### config.mk
export PLATFORM = asap7
export DESIGN_NAME = button_hold_repeat_flat
export DESIGN_NICKNAME = d
export VERILOG_FILES = /design/src/rtl/button_hold_repeat_if.sv /design/src/rtl/button_hold_repeat.sv /design/src/flat_wrapper.sv
export SDC_FILE = /design/constraint.sdc
export NUM_CORES = 1
export LEC_CHECK = 0
export BUFFER_PORTS_ARGS = -buffer_cell BUFx3_ASAP7_75t_R
export CAP_MARGIN = 20
export CORE_MARGIN = 2
export CORE_UTILIZATION = 68
export CORNER = TC
export CTS_BUF_LIST = BUFx8_ASAP7_75t_R
export CTS_CLUSTER_DIAMETER = 30
export DETAILED_ROUTE_END_ITERATION = 12
export PLACE_DENSITY = 0.86
export SYNTH_ARGS = -nofsm -noshare
export SYNTH_HDL_FRONTEND = slang
export SYNTH_SLANG_ARGS = --single-unit
### constraint.sdc
# times in ps, capacitances in fF
create_clock -name clk -period 930 [get_ports clk]
set_input_delay 46.5 -clock clk [delete_from_list [all_inputs] [get_ports clk]]
set_output_delay 46.5 -clock clk [all_outputs]
set_load 0.5 [all_outputs]
### src/rtl/button_hold_repeat_if.sv
// Button conditioner bundle: raw button in, debounced level and event strobes out.
interface button_hold_repeat_if;
  logic btn;
  logic level;
  logic pulse;
  logic long_pulse;
  logic repeat_pulse;
  logic release_pulse;

  modport master (
    output btn,
    input  level,
    input  pulse,
    input  long_pulse,
    input  repeat_pulse,
    input  release_pulse
  );

  modport slave (
    input  btn,
    output level,
    output pulse,
    output long_pulse,
    output repeat_pulse,
    output release_pulse
  );
endinterface

### src/rtl/button_hold_repeat.sv
// Synchronises and debounces one raw button, then emits press / long-press / auto-repeat /
// release strobes from a hold-timer FSM. Every output is a flop; btn never reaches one directly.
module button_hold_repeat #(
  parameter int unsigned SYNC_STAGES     = 2,
  parameter int unsigned DEBOUNCE_CYCLES = 10000,
  parameter int unsigned LONG_CYCLES     = 5000000,
  parameter int unsigned REPEAT_CYCLES   = 1000000,
  parameter int unsigned CNT_W           = 24
) (
  input logic                  clk,
  input logic                  reset,
  button_hold_repeat_if.slave  bus_io
);

  localparam logic [CNT_W-1:0] DebLast    = CNT_W'(DEBOUNCE_CYCLES - 1);
  localparam logic [CNT_W-1:0] LongLast   = CNT_W'(LONG_CYCLES - 1);
  localparam logic [CNT_W-1:0] RepeatLast = CNT_W'(REPEAT_CYCLES - 1);

  typedef enum logic [1:0] {StIdle, StPressed, StRepeat} state_e;

  logic [SYNC_STAGES-1:0] sync_q;
  logic                   sync_s;
  logic [CNT_W-1:0]       dcnt_q, dcnt_d;
  logic                   level_q, level_d;
  logic                   flip;
  logic                   rise;
  logic                   fall;

  state_e                 state_q;
  logic [CNT_W-1:0]       hcnt_q;
  logic                   pulse_q;
  logic                   long_q;
  logic                   repeat_q;
  logic                   release_q;

  assign sync_s = sync_q[SYNC_STAGES-1];

  // Level flips only after the synced input has disagreed for DEBOUNCE_CYCLES edges in a row.
  always_comb begin
    dcnt_d  = dcnt_q;
    level_d = level_q;
    flip    = 1'b0;
    if (sync_s == level_q) begin
      dcnt_d = '0;
    end else if (dcnt_q == DebLast) begin
      level_d = sync_s;
      dcnt_d  = '0;
      flip    = 1'b1;
    end else begin
      dcnt_d = dcnt_q + CNT_W'(1);
    end
  end

  assign rise = flip & sync_s;
  assign fall = flip & ~sync_s;

  always_ff @(posedge clk) begin
    if (reset) begin
      sync_q  <= '0;
      dcnt_q  <= '0;
      level_q <= 1'b0;
    end else begin
      sync_q  <= {sync_q[SYNC_STAGES-2:0], bus_io.btn};
      dcnt_q  <= dcnt_d;
      level_q <= level_d;
    end
  end

  // Strobes are registered on the same edge the debounced level changes; release outranks
  // any hold threshold reached on that edge.
  always_ff @(posedge clk) begin
    if (reset) begin
      state_q   <= StIdle;
      hcnt_q    <= '0;
      pulse_q   <= 1'b0;
      long_q    <= 1'b0;
      repeat_q  <= 1'b0;
      release_q <= 1'b0;
    end else begin
      pulse_q   <= 1'b0;
      long_q    <= 1'b0;
      repeat_q  <= 1'b0;
      release_q <= 1'b0;
      case (state_q)
        StIdle: begin
          if (rise) begin
            pulse_q <= 1'b1;
            hcnt_q  <= '0;
            state_q <= StPressed;
          end
        end
        StPressed: begin
          if (fall) begin
            release_q <= 1'b1;
            hcnt_q    <= '0;
            state_q   <= StIdle;
          end else if (hcnt_q == LongLast) begin
            long_q  <= 1'b1;
            hcnt_q  <= '0;
            state_q <= StRepeat;
          end else begin
            hcnt_q <= hcnt_q + CNT_W'(1);
          end
        end
        StRepeat: begin
          if (fall) begin
            release_q <= 1'b1;
            hcnt_q    <= '0;
            state_q   <= StIdle;
          end else if (hcnt_q == RepeatLast) begin
            repeat_q <= 1'b1;
            hcnt_q   <= '0;
          end else begin
            hcnt_q <= hcnt_q + CNT_W'(1);
          end
        end
        default: begin
          hcnt_q  <= '0;
          state_q <= StIdle;
        end
      endcase
    end
  end

  assign bus_io.level         = level_q;
  assign bus_io.pulse         = pulse_q;
  assign bus_io.long_pulse    = long_q;
  assign bus_io.repeat_pulse  = repeat_q;
  assign bus_io.release_pulse = release_q;

endmodule

### src/flat_wrapper.sv
// flat-port wrapper written by rule: the top's interface ports become plain ports
module button_hold_repeat_flat 
#(
  parameter int unsigned SYNC_STAGES     = 2,
  parameter int unsigned DEBOUNCE_CYCLES = 10000,
  parameter int unsigned LONG_CYCLES     = 5000000,
  parameter int unsigned REPEAT_CYCLES   = 1000000,
  parameter int unsigned CNT_W           = 24
)
  (clk, reset, bus_io_btn, bus_io_level, bus_io_pulse, bus_io_long_pulse, bus_io_repeat_pulse, bus_io_release_pulse);
  button_hold_repeat_if bus_io_i ();
  input logic clk;
  input logic reset;
  input wire logic [$bits(bus_io_i.btn)-1:0] bus_io_btn;
  output wire logic [$bits(bus_io_i.level)-1:0] bus_io_level;
  output wire logic [$bits(bus_io_i.pulse)-1:0] bus_io_pulse;
  output wire logic [$bits(bus_io_i.long_pulse)-1:0] bus_io_long_pulse;
  output wire logic [$bits(bus_io_i.repeat_pulse)-1:0] bus_io_repeat_pulse;
  output wire logic [$bits(bus_io_i.release_pulse)-1:0] bus_io_release_pulse;
  assign bus_io_i.btn = bus_io_btn;
  assign bus_io_level = bus_io_i.level;
  assign bus_io_pulse = bus_io_i.pulse;
  assign bus_io_long_pulse = bus_io_i.long_pulse;
  assign bus_io_repeat_pulse = bus_io_i.repeat_pulse;
  assign bus_io_release_pulse = bus_io_i.release_pulse;
  button_hold_repeat #(.SYNC_STAGES(SYNC_STAGES), .DEBOUNCE_CYCLES(DEBOUNCE_CYCLES), .LONG_CYCLES(LONG_CYCLES), .REPEAT_CYCLES(REPEAT_CYCLES), .CNT_W(CNT_W)) u_core (.clk(clk), .reset(reset), .bus_io(bus_io_i));
endmodule
==> impl_metrics.env, run 1 <==
export IMPL_finalWorstPathRequiredPeriod_ps=375
export IMPL_r2r_slack_ps=555
export IMPL_p_per_area_mw_per_mm2=3240
export IMPL_tritoncts="done"
export IMPL_ioPinCount=8
export IMPL_die_w_um=11.7
export IMPL_clk_path_buf_depth=2
export IMPL_fin_ws_ps=555
export IMPL_syn2layout_area_growth_pct=9.38
export IMPL_ys_seq_area_share_pct=41.4
export IMPL_path_class="reg2reg"
export IMPL_dr_pass1_iters=4
export IMPL_rows=27
export IMPL_fmax_ghz=2.67
export IMPL_place_gp_congestion=0.562
export IMPL_worstSkewPairLatency_ps=52
export IMPL_max_cap_violations=0
export IMPL_grt_use_total_pct=5.84
export IMPL_ir_drop_mv=1.01
export IMPL_syn_cell_area_um2=40.1
export IMPL_crit_top_cell="OR5x1"
export IMPL_die_area_um2=136
export IMPL_n_antenna_cell=0
export IMPL_coreArea_um2=55.5
export IMPL_worst_path_buf_inv=0
export IMPL_maxSlewViolCount=0
export IMPL_yosysMostFrequentCell="DFFHQNx1"
export IMPL_crit_fanout=7
export IMPL_cts_sinks=57
export IMPL_wire_per_inst_um=1.62
export IMPL_place_worst_setup_slack_ps=555
export IMPL_cp_required_ps=971
export IMPL_ant_nets=0
export IMPL_outcome="completed"
export IMPL_yosysTopAreaCell="DFFHQNx1"
export IMPL_power_switching_uw=29.9
export IMPL_setup_viol=0
export IMPL_tns_ps=0
export IMPL_die_y_um=11.7
export IMPL_synth_async_reset_ratio_pct=0
export IMPL_clock_power_share_pct=47.0
export IMPL_path_clk_slew_ps=13
export IMPL_synth_distinct_cells=26
export IMPL_hpwl_um=445
export IMPL_viasPerCell=6.95
export IMPL_yosys_top_cells_area="DFFHQNx1 (41%), AND3x1 (7.6%), NAND2x1 (5.2%)"
export IMPL_dpl_cell_area_um2=41.7
export IMPL_final_area_um2=43.9
export IMPL_cts_buffers_inserted=9
export IMPL_syn_nets=308
export IMPL_swShare_pct=21.0
export IMPL_htree_levels=3
export IMPL_share_comb_of_total_power_pct=1.4
export IMPL_cp_slowest_cell="OR5x1"
export IMPL_hp_class="in2reg"
export IMPL_drt_wl_total_um=607
export IMPL_grt_overflow_total=0
export IMPL_initial_utilization_pct=72.3
export IMPL_cell_internal_pwr_uw=112
export IMPL_p_seq_share_pct=51.6
export IMPL_synth_seq_cells=57
export IMPL_tightest_slew_ps=98.1
export IMPL_cts_hold_buf=0
export IMPL_grt_max_degree=22
export IMPL_finalClockSkew_ps=2.83
export IMPL_cp_data_arrival_time_ps=415
export IMPL_grt_pass1_wl_mm=1.06
export IMPL_cp_start_kind="register"
export IMPL_cp_end_kind="register"
export IMPL_synth_area_per_cell_um2=0.132
export IMPL_critPathMaxStageDelay_ps=72
export IMPL_postCtsSetupBuffers=0
export IMPL_relSlewSlack_pct=69.4
export IMPL_ys_top_cells_by_count="DFFHQNx1 (57), AND3x1 (35), INVx1 (29), NAND2x1 (24), AND2x2 (19)"
export IMPL_final_hold_violation_count=0
export IMPL_ctsResizeCount=0
export IMPL_syn_inst=305
export IMPL_cp_cell_sequence="OR5x1, OR5x1, OR4x1, OR3x1, XOR2x2, AND2x4"
export IMPL_drc=0
export IMPL_drt_iter0_drc=103
export IMPL_drive_gt1_share_pct=25.0
export IMPL_fin_crit_sh_pct=40.3
export IMPL_critPathTopFamily="simple AND/OR/NAND/NOR gates"
export IMPL_grt_pass1_vias=2434
export IMPL_rsz0062_at_grt="false"
export IMPL_yosys_warnings=1
export IMPL_vias=2601
export IMPL_port_buffers=7
export IMPL_hold_ws_ps=14.0
export IMPL_synth_ff_type="DFFHQNx1"
export IMPL_synth_top_cell_area_share_pct=41.4
export IMPL_leakage_uw=0.0405
export IMPL_root_buffer="BUFx8"
export IMPL_nets=318
per-layer routing:
| metal | vias to the layer above | global-route usage, % | wire length [um] |
|---|---|---|---|
| M5 | 0 | 1.30 | 10 |
| M7 | - | 0 | 0 |
| M1 | 1070 | - | - |
| M6 | 0 | 0 | 0 |
| M3 | 121 | 10.9 | 287 |
| M4 | 15 | 2.85 | 53 |
| M2 | 1395 | 13.5 | 256 |
cell type report:
| cell class | count | area (um^2) |
|---|---|---|
| Fill cell | 278 | 11.6 |
| Multi-Input combinational cell | 211 | 21.7 |
| Clock inverter | 6 | 0.408 |
| Clock buffer | 10 | 1.75 |
| Inverter | 29 | 1.27 |
| Tap cell | 54 | 1.57 |
| Timing Repair Buffer | 7 | 0.612 |
| Sequential cell | 57 | 16.6 |
kinds of logic after synthesis:
logic type | share of synthesized area, %
AND/OR/NAND/NOR | 37.2
flip-flops | 41.4
AO/OA/AOI/OAI | 10.8
buffers and inverters | 4.61
XOR/XNOR | 6.00
power groups by stage:
stage	Clock, uW	Sequential [uW]	Combinational [uW]
after floorplan	0	75.5	1.75
after global placement	0	75.5	2.01
final	66.9	73.3	2.03
after global routing	70.3	73.2	2.14
after CTS	67.4	73.3	2.04
after detailed placement	0	75.5	2.03
worst paths after layout:
check,from,to,cells past startpoint
setup / recovery,u_core.dcnt_q[0],u_core.dcnt_q[21],6
hold / removal,bus_io_btn,u_core.sync_q[0],2
setup reg to reg,u_core.dcnt_q[0],u_core.dcnt_q[21],6
hold reg to reg,u_core.sync_q[0],u_core.sync_q[1],1
flip-flops by register name (all words and copies together), names as in the netlist:
name	flops
u_core.bus_io.level	1
u_core.bus_io.long_pulse	1
u_core.bus_io.pulse	1
u_core.bus_io.release_pulse	1
u_core.bus_io.repeat_pulse	1
u_core.dcnt_q	24
u_core.hcnt_q	24
u_core.state_q	2
u_core.sync_q	2
metrics by stage:
step / instances / utilization (%) / total power [uW]
after floorplan: 305 / - / 77.2
after global placement: 358 / 75.2 / 77.5
after detailed placement: 358 / 75.2 / 77.5
after CTS: 374 / 79.1 / 143
after global routing: 374 / 79.1 / 146
final: 374 / 79.1 / 142
worst register-to-register path: cells and delay by family (launching register included):
kind,cells,stage delay (ps)
xor gates and xnor gates,1,39
DFF,1,70
and+or+nand+nor,5,256
placed cells by master (no fill, tap or decap), types with 5 or more instances in the layout:
cell      Yosys  layout
AND2x2       19      19
AND3x1       35      35
AND4x1       13      13
AO21x1       10      10
BUFx3         0       7
BUFx8         0      10
DFFHQNx1     57      57
INVx1        29      30
NAND2x1      24      24
NOR2x1       18      18
NOR3x1        5       5
OA211x2       6       6
OAI21x1      11      11
OR2x2        10      10
OR3x1        16      16
OR4x1        10      10
XNOR2x2       8       8
XOR2x2        7       7
No activity file was read; power rests on OpenSTA's default activity.
==> run 2, diff against run 1 <==
- CORE_UTILIZATION: 68 -> 57
- PLACE_DENSITY: 0.86 -> 0.77
- clock period: 930 -> 300 ps (I/O delays scaled with it)
==> impl_metrics.env, run 2 (synthesis results as in run 1) <==
export IMPL_outcome="finished, violations left"
export IMPL_violations="setup timing"
export IMPL_die_y_um=12.4
export IMPL_finalClockSkew_ps=2.94
export IMPL_grt_overflow_total=0
export IMPL_ant_nets=0
export IMPL_share_comb_of_total_power_pct=1.9
export IMPL_hpwl_um=490
export IMPL_drt_wl_total_um=668
export IMPL_worstSkewPairLatency_ps=52
export IMPL_cp_end_kind="register"
export IMPL_cp_required_ps=341
export IMPL_hp_class="in2reg"
export IMPL_swShare_pct=22.3
export IMPL_leakage_uw=0.0537
export IMPL_cp_slowest_cell="OR5x1"
export IMPL_critPathTopFamily="simple AND/OR/NAND/NOR gates"
export IMPL_clock_power_share_pct=48.1
export IMPL_crit_fanout=3
export IMPL_ioPinCount=8
export IMPL_grt_max_degree=22
export IMPL_final_cell_mix="BUFx3 (57), DFFHQNx1 (57), AND3x1 (34), INVx1 (29), NAND2x1 (22)"
export IMPL_critPathMaxStageDelay_ps=58
export IMPL_vias=2841
export IMPL_rows=30
export IMPL_worst_path_buf_inv=0
export IMPL_port_buffers=7
export IMPL_p_per_area_mw_per_mm2=9060
export IMPL_grt_pass1_wl_mm=1.16
export IMPL_cts_buffers_inserted=9
export IMPL_path_clk_slew_ps=15
export IMPL_path_class="reg2reg"
export IMPL_wire_per_inst_um=1.52
export IMPL_place_worst_setup_slack_ps=-41.8
export IMPL_tightest_slew_ps=59.6
export IMPL_maxSlewViolCount=0
export IMPL_viasPerCell=6.46
export IMPL_nets=378
export IMPL_p_seq_share_pct=50.0
export IMPL_grt_pass1_vias=2622
export IMPL_fin_ws_ps=-19.9
export IMPL_drc=0
export IMPL_coreArea_um2=67.4
export IMPL_n_antenna_cell=0
export IMPL_drt_iter0_drc=80
export IMPL_power_switching_uw=101
export IMPL_cts_sinks=57
export IMPL_hold_ws_ps=1.88
export IMPL_rsz0062_at_grt="true"
export IMPL_cp_cell_sequence="OR5x1, OR5x1, OR4x1, OR3x1, XOR2x2, AND2x4"
export IMPL_max_cap_violations=0
export IMPL_crit_top_cell="OR5x1"
export IMPL_htree_levels=3
export IMPL_setup_viol=5
export IMPL_clk_path_buf_depth=2
export IMPL_finalWorstPathRequiredPeriod_ps=320
export IMPL_drive_gt1_share_pct=38.4
export IMPL_root_buffer="BUFx8"
export IMPL_relSlewSlack_pct=81.4
export IMPL_dr_pass1_iters=3
export IMPL_cp_data_arrival_time_ps=360
export IMPL_cp_start_kind="register"
export IMPL_die_area_um2=154
export IMPL_fin_crit_sh_pct=107
export IMPL_fmax_ghz=3.13
export IMPL_initial_utilization_pct=59.6
export IMPL_die_w_um=12.4
export IMPL_grt_use_total_pct=5.66
export IMPL_largest_registers="u_core.dcnt_q x24, u_core.hcnt_q x24"
export IMPL_ir_drop_mv=3.39
export IMPL_place_gp_congestion=0.559
export IMPL_tritoncts="done"
export IMPL_syn2layout_area_growth_pct=24.7
export IMPL_cell_internal_pwr_uw=352
export IMPL_final_hold_violation_count=0
==> run 2: cell count changes in the layout (fill, tap and decap cells not counted), sizes merged <==
cell,before,now
BUF,17,77
==> run 2: power by group through the flow <==
stage          registers, uW  clock network, uW  logic (uW)
5_1_grt                  227                228        9.08
3_3_place_gp             234                  0        7.14
2_1_floorplan            234                  0        5.37
4_1_cts                  227                219        8.36
6_report                 227                218        8.68
3_5_place_dp             234                  0        7.19
==> run 2: what timing repair did <==
item / 4_1_cts / 5_1_grt
hold endpoints to repair: 4 / 0
setup buffers: 8 / 5
hold buffers: 4 / 0
gates resized for setup: 3 / 6
pin swaps: 11 / 16
gates cloned: 1 / 0
endpoints found under the setup margin: 10 / 19
==> run 2: cell type report <==
class | instances | area [um^2]
multi-input cells | 211 | 22.0
repair buffers | 67 | 6.12
well taps | 60 | 1.75
clock inverters | 6 | 0.510
clock buffers | 10 | 1.75
inverters | 29 | 1.27
fillers | 315 | 17.3
flip-flops and latches | 57 | 16.6
==> run 2: worst register-to-register path, stage by stage, from the launching register on <==
cell and delay, ps:
DFFHQNx1 53, OR5x1 55, OR5x1 58, OR4x1 45, OR3x1 42, XOR2x2 38
AND2x4 18
==> run 2: final timing paths <==
path,start,to,slack [ps],cells after the start
min,reset,u_core.sync_q[1],2,3
max reg2reg,u_core.dcnt_q[0],u_core.dcnt_q[21],-20,6
min reg2reg,u_core.sync_q[0],u_core.sync_q[1],50,1
max,u_core.dcnt_q[0],u_core.dcnt_q[21],-20,6
==> run 2: per-stage QoR <==
step                      setup TNS (ps)  cells  util [%]  total power (uW)  area [um^2]
after detailed placement            -163    408      68.4               241         46.1
after global placement              -138    408      68.4               241         46.1
after global routing                -105    440      74.3               463         50.1
after floorplan                     -256    305         -               239         40.4
after CTS                          -41.8    436      73.4               454         49.4
final                              -52.4    440      74.3               454         50.1
==> run 2: layer usage <==
layer	vias up	routed length, um	track usage (%)
M1	1190	-	-
M2	1521	304	13.7
M3	118	302	10.4
M4	12	50	2.17
M5	0	11	1.39
M6	0	0	0
M7	-	0	0
